$ cat src/rtl/uart2_pkg.sv
// Shared definitions for the uart2 transmitter/receiver pair: FSM state encoding
// and the elaboration-time baud divisor.
package uart2_pkg;

    typedef enum logic [2:0] {
        ST_IDLE   = 3'd0,
        ST_START  = 3'd1,
        ST_DATA   = 3'd2,
        ST_PARITY = 3'd3,
        ST_STOP   = 3'd4
    } uart_state_t;

    // Rounded clocks-per-bit, e.g. 4167 for 40 MHz at 9600 baud.
    function automatic int baud_div(input int clk_freq, input int baud);
        return (clk_freq + baud / 2) / baud;
    endfunction

endpackage

$ cat src/rtl/uart2_tx_fifo.sv
// Small synchronous byte FIFO in front of the uart2 serialiser. A write while full
// is dropped and flagged, unless a pop in the same cycle frees the slot.
module uart2_tx_fifo #(
    parameter int DATA_BITS = 8,
    parameter int FIFO_AW   = 2
) (
    input  logic                 clk,
    input  logic                 reset,
    input  logic                 wr,
    input  logic [DATA_BITS-1:0] wr_data,
    input  logic                 rd,
    output logic [DATA_BITS-1:0] rd_data,
    output logic                 full,
    output logic                 empty,
    output logic                 overflow
);

    localparam int DEPTH = 1 << FIFO_AW;

    logic [DATA_BITS-1:0] mem [DEPTH];
    logic [FIFO_AW:0]     wr_ptr;
    logic [FIFO_AW:0]     rd_ptr;
    logic                 wr_ok;
    logic                 rd_ok;

    // Extra pointer MSB separates full from empty when the addresses match.
    assign empty   = (wr_ptr == rd_ptr);
    assign full    = (wr_ptr[FIFO_AW] != rd_ptr[FIFO_AW]) &&
                     (wr_ptr[FIFO_AW-1:0] == rd_ptr[FIFO_AW-1:0]);
    assign rd_ok   = rd && !empty;
    assign wr_ok   = wr && (!full || rd_ok);
    assign rd_data = mem[rd_ptr[FIFO_AW-1:0]];

    always_ff @(posedge clk or posedge reset) begin
        if (reset) begin
            wr_ptr   <= '0;
            rd_ptr   <= '0;
            overflow <= 1'b0;
        end else begin
            if (wr_ok) wr_ptr <= wr_ptr + 1'b1;
            if (rd_ok) rd_ptr <= rd_ptr + 1'b1;
            overflow <= wr && full && !rd_ok;
        end
    end

    always_ff @(posedge clk) begin
        if (wr_ok) mem[wr_ptr[FIFO_AW-1:0]] <= wr_data;
    end

endmodule

$ cat src/rtl/uart2_tx.sv
// Variable-baud UART transmitter, 8N1 by default; defining UART2_TX_PARITY_EN
// adds an even-parity bit (8E1). A 4-deep FIFO buffers outgoing bytes.
module uart2_tx
    import uart2_pkg::*;
#(
    parameter int DATA_BITS = 8,
    parameter int BAUD      = 9600,
    parameter int CLK_FREQ  = 40000000,
    parameter int FIFO_AW   = 2
) (
    input  logic                 clk,
    input  logic                 reset,
    input  logic [DATA_BITS-1:0] tx_data,
    input  logic                 ld_tx_data,
    input  logic                 tx_enable,
    output logic                 tx_out,
    output logic                 tx_full,
    output logic                 tx_empty,
    output logic                 tx_overflow
);

    localparam int DIV = baud_div(CLK_FREQ, BAUD);
    localparam int CW  = (DIV > 1) ? $clog2(DIV) : 1;
    localparam int BW  = (DATA_BITS > 1) ? $clog2(DATA_BITS) : 1;
    localparam logic [CW-1:0] CNT_LAST = CW'(DIV - 1);
    localparam logic [BW-1:0] BIT_LAST = BW'(DATA_BITS - 1);

    uart_state_t          state;
    logic [CW-1:0]        cnt;
    logic [BW-1:0]        bit_cnt;
    logic [DATA_BITS-1:0] shift;
    logic [DATA_BITS-1:0] fifo_data;
    logic                 fifo_empty;
    logic                 bit_done;
    logic                 pop;
`ifdef UART2_TX_PARITY_EN
    logic                 parity;
`endif

    uart2_tx_fifo #(
        .DATA_BITS (DATA_BITS),
        .FIFO_AW   (FIFO_AW)
    ) u_fifo (
        .clk      (clk),
        .reset    (reset),
        .wr       (ld_tx_data),
        .wr_data  (tx_data),
        .rd       (pop),
        .rd_data  (fifo_data),
        .full     (tx_full),
        .empty    (fifo_empty),
        .overflow (tx_overflow)
    );

    assign bit_done = (cnt == CNT_LAST);
    // A new frame may start from IDLE or straight out of the last STOP cycle.
    assign pop      = !fifo_empty && tx_enable &&
                      ((state == ST_IDLE) || ((state == ST_STOP) && bit_done));
    assign tx_empty = fifo_empty && (state == ST_IDLE);

    always_ff @(posedge clk or posedge reset) begin
        if (reset) begin
            state   <= ST_IDLE;
            tx_out  <= 1'b1;
            cnt     <= '0;
            bit_cnt <= '0;
            shift   <= '0;
`ifdef UART2_TX_PARITY_EN
            parity  <= 1'b0;
`endif
        end else if (pop) begin
            state   <= ST_START;
            tx_out  <= 1'b0;
            cnt     <= '0;
            bit_cnt <= '0;
            shift   <= fifo_data;
`ifdef UART2_TX_PARITY_EN
            parity  <= ^fifo_data;
`endif
        end else begin
            case (state)
                ST_IDLE: begin
                    tx_out <= 1'b1;
                end
                ST_START: begin
                    if (bit_done) begin
                        state  <= ST_DATA;
                        tx_out <= shift[0];
                        cnt    <= '0;
                    end else begin
                        cnt <= cnt + 1'b1;
                    end
                end
                ST_DATA: begin
                    if (bit_done) begin
                        cnt <= '0;
                        if (bit_cnt == BIT_LAST) begin
`ifdef UART2_TX_PARITY_EN
                            state  <= ST_PARITY;
                            tx_out <= parity;
`else
                            state  <= ST_STOP;
                            tx_out <= 1'b1;
`endif
                        end else begin
                            shift   <= shift >> 1;
                            tx_out  <= shift[1];
                            bit_cnt <= bit_cnt + 1'b1;
                        end
                    end else begin
                        cnt <= cnt + 1'b1;
                    end
                end
`ifdef UART2_TX_PARITY_EN
                ST_PARITY: begin
                    if (bit_done) begin
                        state  <= ST_STOP;
                        tx_out <= 1'b1;
                        cnt    <= '0;
                    end else begin
                        cnt <= cnt + 1'b1;
                    end
                end
`endif
                ST_STOP: begin
                    if (bit_done) begin
                        state  <= ST_IDLE;
                        tx_out <= 1'b1;
                        cnt    <= '0;
                    end else begin
                        cnt <= cnt + 1'b1;
                    end
                end
                default: begin
                    state  <= ST_IDLE;
                    tx_out <= 1'b1;
                    cnt    <= '0;
                end
            endcase
        end
    end

endmodule

$ cat config.mk
export PLATFORM = ihp-sg13g2
export DESIGN_NAME = uart2_tx
export DESIGN_NICKNAME = d
export VERILOG_FILES = /design/src/rtl/uart2_pkg.sv /design/src/rtl/uart2_tx_fifo.sv /design/src/rtl/uart2_tx.sv
export SDC_FILE = /design/constraint.sdc
export NUM_CORES = 1
export LEC_CHECK = 0
export ABC_AREA = 1
export BUFFER_PORTS_ARGS = -buffer_cell sg13g2_buf_2
export CORE_MARGIN = 17
export CORE_UTILIZATION = 50
export CTS_CLUSTER_SIZE = 7
export DETAILED_ROUTE_END_ITERATION = 12
export PLACE_DENSITY = 0.69
export SLEW_MARGIN = 20
export SYNTH_ARGS = -nofsm -noshare
export SYNTH_HDL_FRONTEND = slang
export SYNTH_SLANG_ARGS = --single-unit
$ cat constraint.sdc
create_clock -name clk -period 1.7 [get_ports clk]
set_clock_uncertainty 0.2 [all_clocks]
set_input_delay 0.085 -clock clk [delete_from_list [all_inputs] [get_ports clk]]
set_output_delay 0.085 -clock clk [all_outputs]
set_load 0.02 [all_outputs]
==> run_results.csv, run 1 <==
group,metric,value,unit
run_status,status,"complete, but fails checks",
run_status,violations,"fanout limit",
pwr,power,6070,uW
synth,netlist_instances,415,
drt,wire_per_inst,20.48,um
floorplan,taps,0,
floorplan,design.die.area,22220,um2
sta,hold_violations,0,
final_layout,layout_commonest_cell,"dfrbpq_1",
sta,tightest_slew,472.0,ps
global_route,antenna_found_initial,0,
synth,synth_area_leaders,"dfrbpq_1, nand2_2, nand2_1",
global_route,grt_overflow,0,
pwr,p_comb_share,27.9,%
drt,dr.pass1.iters,4,
global_route,track_usage,6.896,%
pwr,peakVddDrop,0.01200,V
final_layout,final_nets,515,
clock_tree,post-cts-setup-buffers,0,
final_layout,layout-drive-gt1-share,22.18,%
placed_design,gp_congestion,0.4797,
synth,netlist_area,6619,um2
drt,dr_wl_metal3,4.426,mm
clock_tree,cts_max_level,4,
global_route,grt_start_max_net_pins,17,
clock_tree,clock_latency,330,ps
global_route,first_global_vias,3023,
synth,syn_area_per_cell,15.95,um2
pwr,p_seq_share,52.5,%
sta,period_needed,1561,ps
clock_tree,cts.path.max_buffers,2,
floorplan,start_util,52.63,%
pwr,swShare,28.92,%
floorplan,die_w,149.1,um
synth,synth_seq_cells,67,
worst_setup_path,worstSetupPathType,"flop to flop",
drt,drc_errors,0,
pwr,p_sw,1756,uW
worst_setup_path,worstPathMaxFanout,8,
floorplan,core_area,12580,um2
sta,slew_headroom,81.18,%
global_route,grt_pass1_wl,17.59,mm
worst_hold_path,hp-class,"flop to flop",
synth,synth_top_area_share,49.59,%
clock_tree,cts_tree,"built",
sta,slew_violations,0,
final_layout,final_cell_mix,"dfrbpq_1, nand2_1, nand2_2",
sta,fmax,0.6406,GHz
final_layout,area_growth,14.47,%
run,drv_cap,0,
placed_design,placed_cells,473,
pwr,powerDensity,801.1,nW/um2
sta,setup_viol,0,
clock_tree,cts_buffers,17,
clock_tree,cts_num_sinks,67,
drt,wl_metal2,5.898,mm
synth,yosysSeqAreaShare,49.59,%
placed_design,portBuffers,15,
final_layout,diodes,0,
synth,yosys.area.top_type,"dfrbpq_1",
worst_setup_path,startpoint_type,"flop",
sta,min_period_over_period,91.83,%
clock_tree,ctsRootBufferMaster,"buf_4",
synth,synthDistinctLibCells,30,
drt,ant_nets,0,
floorplan,row_count,29,
sta,fin_tns_setup,0,ps
worst_setup_path,end_kind,"flop",
floorplan,io_pins,16,
drt,drtIter0Drc,183,
sta,rsz0062_at_grt,"no",
synth,yosysWarnings,1,
final_layout,layout.cells.non_filler,514,
pwr,clkPwrFrac,19.6,%
pwr,power.leakage,0.3521,uW
drt,wirelength,10.53,mm
worst_setup_path,critPathRequiredTime,1720,ps
pwr,intPower,4314,uW
worst_setup_path,cp_data_arrival_time,1580,ps
clock_tree,clk_pin_slew_worst_paths,30,ps
drt,vias,2897,
floorplan,die_h,149.1,um
drt,dr_wl_metal4,200,um
placed_design,dp_hpwl,8.078,mm
sta,drv_fanout,1,
drt,vias_per_cell,5.636,
timing repair:
item / 4_1_cts / 5_1_grt
hold endpoints to repair: 44 / 0
resized for setup: 0 / 5
endpoints found under the setup margin: 0 / 17
hold buffers: 11 / 0
cells in the mapped netlist (all sizes together):
cell	count
a21oi	14
a221oi	6
a22oi	6
and2	1
and3	1
buf	20
dfrbpq	67
inv	33
nand2	122
nand2b	7
nand3	18
nand3b	3
nand4	34
nor2	29
nor2b	6
nor3	6
o21ai	27
tiehi	1
xnor2	12
xor2	2
critical path, cell delays in order (launching register included):
cell and delay [ps]:
dfrbpq_1 240, inv_4 50, nor2_2 70, nand2_2 50, nor2b_2 50, nand2_2 80
nand2_2 50, nand2_2 60, nand2_2 50, nand3_1 390, nand2_2 100, nand2_2 50
cell families after synthesis:
family | count (synthesis) | share of synthesized area, %
xor+xnor | 14 | 3.070
other cells | 1 | 0.1097
compound gates | 53 | 8.001
buf+inv | 53 | 7.319
simple gates | 227 | 31.91
flops | 67 | 49.59
flip-flops by register name, indices dropped and copies added, names as in the netlist:
name and flops:
bit_cnt 3, cnt 13, shift 8, state 3
tx_out 1, u_fifo.mem 32, u_fifo.overflow 1, u_fifo.rd_ptr 3
u_fifo.wr_ptr 3
worst paths after layout:
kind,from,end,slack (ps),cells past startpoint
setup reg to reg,cnt[1],u_fifo.mem[3][4],140,11
hold / removal,u_fifo.mem[3][0],u_fifo.mem[3][0],90,2
setup / recovery,cnt[1],u_fifo.mem[3][4],140,11
max in group asynchronous,reset,shift[2],680,5
hold reg to reg,u_fifo.mem[3][0],u_fifo.mem[3][0],90,2
min in group asynchronous,reset,cnt[4],270,3
power by group through the flow:
stage / Combinational, uW / Sequential, uW / Clock, uW
floorplan: 1440 / 3140 / 0
CTS: 1700 / 3190 / 1210
finish: 1690 / 3190 / 1190
global placement: 1630 / 3200 / 0
detailed placement: 1670 / 3210 / 0
global route: 1910 / 3230 / 1280
per-layer routing:
layer | global-route usage [%] | part of all wire, % | up-vias
Metal2 | 17.60 | 56 | 1247
Metal5 | 0 | 0 | -
Metal3 | 10.68 | 42 | 58
Metal4 | 0.06191 | 1.9 | 0
Metal1 | - | - | 1592
area by class of cell:
type | instances | area [um2]
fillers | 686 | 4999
flip-flops and latches | 67 | 3282
multi-input cells | 294 | 2845
repair buffers | 58 | 562.5
clock buffers | 17 | 391.9
tie cells | 32 | 232.2
inverters | 33 | 192.3
clock inverters | 13 | 70.76
stage by stage:
| stage | hold WS (ps) | setup WS, ps | utilization, % | area, um2 |
|---|---|---|---|---|
| after floorplan | -3.827 | 413.9 | - | 6844 |
| after global placement | 76.21 | 140.5 | 55.07 | 6926 |
| after detailed placement | 79.50 | 92.65 | 55.07 | 6926 |
| after CTS | 89.92 | 79.22 | 60.18 | 7568 |
| after global routing | 99.13 | 4.548 | 60.25 | 7577 |
| final | 88.70 | 139.0 | 60.25 | 7577 |
(Power assumes the default switching activity.)
==> inputs of run 2 (changes only) <==
--- a/config.mk
+++ b/config.mk
@@ -5,7 +5,6 @@
 export SDC_FILE = /design/constraint.sdc
 export NUM_CORES = 1
 export LEC_CHECK = 0
-export ABC_AREA = 1
 export BUFFER_PORTS_ARGS = -buffer_cell sg13g2_buf_2
 export CORE_MARGIN = 17
 export CORE_UTILIZATION = 50
==> run 2 against run 1 <==
- the run still ends with fanout limit unresolved
- global-route usage down 0.27 points
- routed wire length down 8.5%
- first-iteration DRC count down 12%
- clock-buffer cell count unchanged
- sequential share of layout area up 1.8 points
- largest cell class unchanged
- register-to-register slack worse by 50 ps
- synthesized area down 7.7%
- sequential power down 11%
- synthesized cell count down 29%
- combinational power down 60%
- non-clock buffer count up 5
- cell area down 4.0%
- highest routed layer is now Metal5
==> run_results.csv, run 2 <==
group,metric,value,unit
placed_design,gp_congestion,0.4546,
synth,yosys.area.top_type,"dfrbpq_1",
final_layout,area_growth,19.07,%
sta,fmax,0.6203,GHz
sta,slew_headroom,82.97,%
drt,wirelength,9.630,mm
sta,setup_viol,0,
drt,dr.pass1.iters,4,
final_layout,layout-drive-gt1-share,11.82,%
global_route,grt_overflow,0,
synth,netlist_area,6107,um2
clock_tree,cts_buffers,17,
run,drv_cap,0,
final_layout,final_nets,407,
final_layout,final_cell_area,7272,um2
pwr,peakVddDrop,0.008728,V
clock_tree,clock_latency,330,ps
sta,tightest_slew,427.0,ps
floorplan,design.die.area,20890,um2
final_layout,nFillCells,566,
synth,yosysWarnings,1,
clock_tree,cts_num_sinks,67,
pwr,powerDensity,646.9,nW/um2
placed_design,place_area,6566,um2
drt,wire_per_inst,23.72,um
drt,ant_nets,0,
sta,whs,97.41,ps
synth,synth_ff_type,"dfrbpq_1",
pwr,power.leakage,0.3210,uW
clock_tree,cts_max_level,4,
worst_setup_path,cp_data_arrival_time,1620,ps
sta,period_needed,1612,ps
clock_tree,cts_tree,"built",
floorplan,row_count,28,
global_route,grt_pass1_wl,15.79,mm
final_layout,largest_reg_flops,32,
final_layout,diodes,0,
sta,min_period_over_period,94.83,%
synth,yosysMostFrequentCell,"dfrbpq_1",
clock_tree,ctsRootBufferMaster,"buf_4",
global_route,grt_start_max_net_pins,17,
final_layout,final_cell_mix,"dfrbpq_1, mux2_1, tiehi",
final_layout,ff_latch_area,3282,um2
placed_design,portBuffers,15,
clock_tree,clk_pin_slew_worst_paths,30,ps
synth,netlist_instances,294,
synth,synth_area_leaders,"dfrbpq_1, mux2_1, mux4_1",
drt,vias_per_cell,6.030,
global_route,antenna_found_initial,0,
worst_setup_path,critPathRequiredTime,1710,ps
sta,hold_violations,0,
synth,synth_top_area_share,53.74,%
drt,vias,2448,
final_layout,multi_input_area,2560,um2
worst_setup_path,worstSetupPathType,"flop to flop",
run_status,violations,"fanout limit",
synth,synthDistinctLibCells,31,
floorplan,die_h,144.5,um
run_status,status,"complete, but fails checks",
final_layout,fin_util,62.51,%
global_route,track_usage,6.624,%
worst_hold_path,hp-class,"flop to flop",
worst_setup_path,end_kind,"flop",
floorplan,io_pins,16,
worst_setup_path,startpoint_type,"flop",
synth,synth_common_cells,"dfrbpq_1, mux2_1, o21ai_1, nor2_1, a21oi_1",
floorplan,core_area,11630,um2
drt,drtIter0Drc,161,
synth,synth_seq_cells,67,
sta,drv_fanout,1,
sta,fin_tns_setup,0,ps
floorplan,start_util,52.50,%
floorplan,die_w,144.5,um
synth,yosysSeqAreaShare,53.74,%
clock_tree,cts.path.max_buffers,2,
worst_setup_path,worstPathMaxFanout,8,
synth,syn_area_per_cell,20.77,um2
floorplan,taps,0,
global_route,first_global_vias,2519,
sta,slew_violations,0,
final_layout,layout_commonest_cell,"dfrbpq_1",
placed_design,dp_hpwl,6.965,mm
drt,drc_errors,0,
## run 2: cell types whose count changed after synthesis, sizes merged, moves of 5 or more
cell,change
mux2,+45
buf,-8
nor2,-12
a22oi,-6
nand2b,-5
inv,-18
mux4,+8
nand2,-107
nand3,-5
nand4,-26
## run 2: area by class of cell
cell class / instances / share of cell area (%)
inverter: 15 / 1.148
clock buffer: 17 / 5.389
multi-input combinational: 199 / 35.20
clock inverter: 13 / 0.9731
timing repair buffer: 63 / 8.957
sequential: 67 / 45.13
tie: 32 / 3.194
## run 2: cells by family after synthesis
logic type | synth area share, %
AND/OR/NAND/NOR | 11.41
XOR/XNOR | 3.090
multiplexers | 18.36
other | 0.1188
flip-flops | 53.74
AO/OA/AOI/OAI | 9.061
buffers and inverters | 4.219
## run 2: path summary, 6_finish.rpt
check,cells after the start,endpoint,slack (ps),start
worst min register to register,2,bit_cnt[2],100,bit_cnt[2]
worst max-delay path,7,u_fifo.overflow,90,cnt[1]
max in group asynchronous,5,state[1],590,reset
min in group asynchronous,3,u_fifo.overflow,310,reset
worst max register to register,7,u_fifo.overflow,90,cnt[1]
worst min-delay path,2,bit_cnt[2],100,bit_cnt[2]
## run 2: timing repair
action	4_1_cts	5_1_grt
hold endpoints to repair	41	0
gates resized for setup	0	2
hold buffers	12	0
setup buffers	0	3
setup endpoints to repair	0	27
## run 2: worst max-delay path, stage by stage, from the launching register on
cell	delay, ps
dfrbpq_1	240
nor2b_2	140
nand4_1	120
buf_2	110
o21ai_1	90
buf_4	140
a21oi_1	60
dlygate4sd3_1	380
## run 2: stage by stage
stage          cells  worst slack [ps]  total power (uW)
5_1_grt          406            -8.505              4888
3_5_place_dp     361             33.54              3516
3_3_place_gp     361             12.91              3491
6_report         406             87.84              4704
2_1_floorplan    325             158.8              3340
4_1_cts          403             1.673              4729
## run 2: metal layers
| metal | vias up | wire, um | part of all wire [%] | GRT usage (%) |
|---|---|---|---|---|
| Metal1 | 1305 | - | - | - |
| Metal2 | 1090 | 5432 | 56 | 17.33 |
| Metal3 | 49 | 4009 | 42 | 10.03 |
| Metal4 | 4 | 170 | 1.8 | 0.04382 |
| Metal5 | - | 17 | 0.18 | 0 |
## run 2: report_power, final
part / internal (uW) / total (uW) / switching (uW)
clock: 731 / 1190 / 459
sequential: 2680 / 2840 / 162
combinational: 436 / 673 / 237
total: 3850 / 4700 / 858
==> inputs of run 3 (changes only) <==
--- a/config.mk
+++ b/config.mk
@@ -11,6 +11,7 @@
 export CTS_CLUSTER_SIZE = 7
 export DETAILED_ROUTE_END_ITERATION = 12
 export PLACE_DENSITY = 0.69
+export REMOVE_ABC_BUFFERS = 1
 export SLEW_MARGIN = 20
 export SYNTH_ARGS = -nofsm -noshare
 export SYNTH_HDL_FRONTEND = slang
==> run 3 against run 2 <==
- the flow still finishes with violations (fanout limit)
- combinational power decreased by 0.7%
- die area unchanged
- routed wire length increased by 0.66%
- final cell count decreased by 1.2%
- clock-buffer cell count unchanged
- highest routed layer is now Metal4
==> run_results.csv, run 3 (synthesis results as in run 2) <==
group,metric,value,unit
final_layout,multi_input_area,2567,um2
clock_tree,cts_num_sinks,67,
drt,wirelength,9.694,mm
drt,drtIter0Drc,147,
floorplan,io_pins,16,
worst_setup_path,startpoint_type,"flop",
global_route,antenna_found_initial,0,
floorplan,row_count,28,
sta,setup_viol,0,
placed_design,place_area,6512,um2
worst_setup_path,path_cells,"nor3_2 > nand3_1 > buf_4 > o21ai_1 > buf_2 > a21oi_1 > dlygate4sd3_1",
worst_setup_path,worstPathMaxFanout,8,
worst_hold_path,hp-class,"flop to flop",
pwr,power.leakage,0.3225,uW
placed_design,place_ws,34.71,ps
drt,dr.pass1.iters,4,
clock_tree,cts_tree,"built",
final_layout,final_nets,402,
drt,wire_per_inst,24.17,um
floorplan,die_h,144.5,um
clock_tree,cts_max_level,4,
worst_setup_path,end_kind,"flop",
floorplan,core_area,11630,um2
final_layout,nFillCells,573,
global_route,grt_pass1_wl,16.11,mm
drt,ant_nets,0,
global_route,track_usage,6.790,%
sta,tightest_slew,379.4,ps
final_layout,layout-drive-gt1-share,11.22,%
floorplan,taps,0,
sta,fmax,0.6250,GHz
global_route,grt_start_max_net_pins,17,
pwr,powerDensity,652.1,nW/um2
final_layout,layout_commonest_cell,"dfrbpq_1",
worst_setup_path,cpMaxStageDelayCell,"dlygate4sd3_1",
worst_setup_path,crit_path_max_incr_delay,380,ps
sta,min_period_over_period,94.11,%
worst_setup_path,cp_data_arrival_time,1620,ps
floorplan,design.die.area,20890,um2
sta,hold_violations,0,
clock_tree,cts_buffers,17,
placed_design,dp_hpwl,7.034,mm
run_status,status,"complete, but fails checks",
sta,slew_violations,0,
final_layout,largest_reg_flops,32,
worst_hold_path,holdPathStages,1,
floorplan,start_util,52.50,%
worst_setup_path,worst_r2r_path_depth,7,
drt,vias_per_cell,6.020,
sta,slew_headroom,84.87,%
run,drv_cap,0,
clock_tree,clk_pin_slew_worst_paths,30,ps
placed_design,gp_congestion,0.5011,
sta,period_needed,1600,ps
clock_tree,ctsRootBufferMaster,"buf_4",
final_layout,final_cell_mix,"dfrbpq_1, mux2_1, tiehi",
final_layout,ff_latch_area,3282,um2
sta,setup_ws,100.1,ps
global_route,grt_overflow,0,
clock_tree,cts.path.max_buffers,2,
pwr,peakVddDrop,0.004919,V
worst_setup_path,critPathRequiredTime,1720,ps
clock_tree,clock_latency,330,ps
final_layout,fin_util,61.95,%
final_layout,area_growth,18.00,%
sta,drv_fanout,1,
final_layout,final_cell_area,7207,um2
placed_design,portBuffers,15,
worst_setup_path,worstSetupPathType,"flop to flop",
global_route,first_global_vias,2569,
final_layout,diodes,0,
sta,rsz0062_at_grt,"no",
drt,drc_errors,0,
run_status,violations,"fanout limit",
floorplan,die_w,144.5,um
drt,vias,2414,
[run 3: cell count changes in the layout (fill, tap and decap cells not counted), sizes merged]
cell / delta
buf: -5
[run 3: what timing repair did]
item,in CTS,in global routing
endpoints found under the hold margin,38,0
setup endpoints to repair,2,32
gates resized for setup,0,1
hold buffers,12,0
setup buffers,1,1
pin swaps,1,1
[run 3: cell type report]
| cell class | instances | share of cell area [%] |
|---|---|---|
| flip-flops and latches | 67 | 45.54 |
| inverters | 15 | 1.133 |
| repair buffers | 58 | 8.056 |
| clock inverters | 13 | 0.9819 |
| clock buffers | 17 | 5.438 |
| tie cells | 32 | 3.223 |
| multi-input cells | 199 | 35.62 |
[run 3: stage by stage]
stage          hold slack (ps)  total power [uW]  std cells  TNS [ps]
6_report                 91.64              4700        401         0
5_1_grt                  108.9              4904        401         0
4_1_cts                  95.05              4739        400         0
3_5_place_dp             70.59              3518        357         0
3_3_place_gp             71.64              3489        357         0
2_1_floorplan           -33.29              3324        313     -5229
[run 3: layer usage]
metal	wire length, um	track usage, %	vias up
Metal1	-	-	1289
Metal2	5326	17.79	1070
Metal3	4076	10.02	55
Metal4	291	0.3725	0
Metal5	0	0	-
[run 3: worst max-delay path, delay by kind of cell (launching register included)]
family,cells,cell delay [ps]
buffers and inverters,3,630
and+or+nand+nor,2,260
DFF,1,220
AOI/OAI and AO/OA,2,160
[run 3: worst paths after layout]
| kind | start | end | slack (ps) |
|---|---|---|---|
| max | cnt[8] | u_fifo.overflow | 100 |
| min reg2reg | u_fifo.rd_ptr[2] | u_fifo.rd_ptr[2] | 90 |
| max reg2reg | cnt[8] | u_fifo.overflow | 100 |
| min | u_fifo.rd_ptr[2] | u_fifo.rd_ptr[2] | 90 |
| min in group asynchronous | reset | cnt[6] | 310 |
| max in group asynchronous | reset | cnt[12] | 670 |
[run 3: power breakdown]
group,switching (uW),internal (uW)
Sequential,164,2680
Clock,456,732
Combinational,237,431
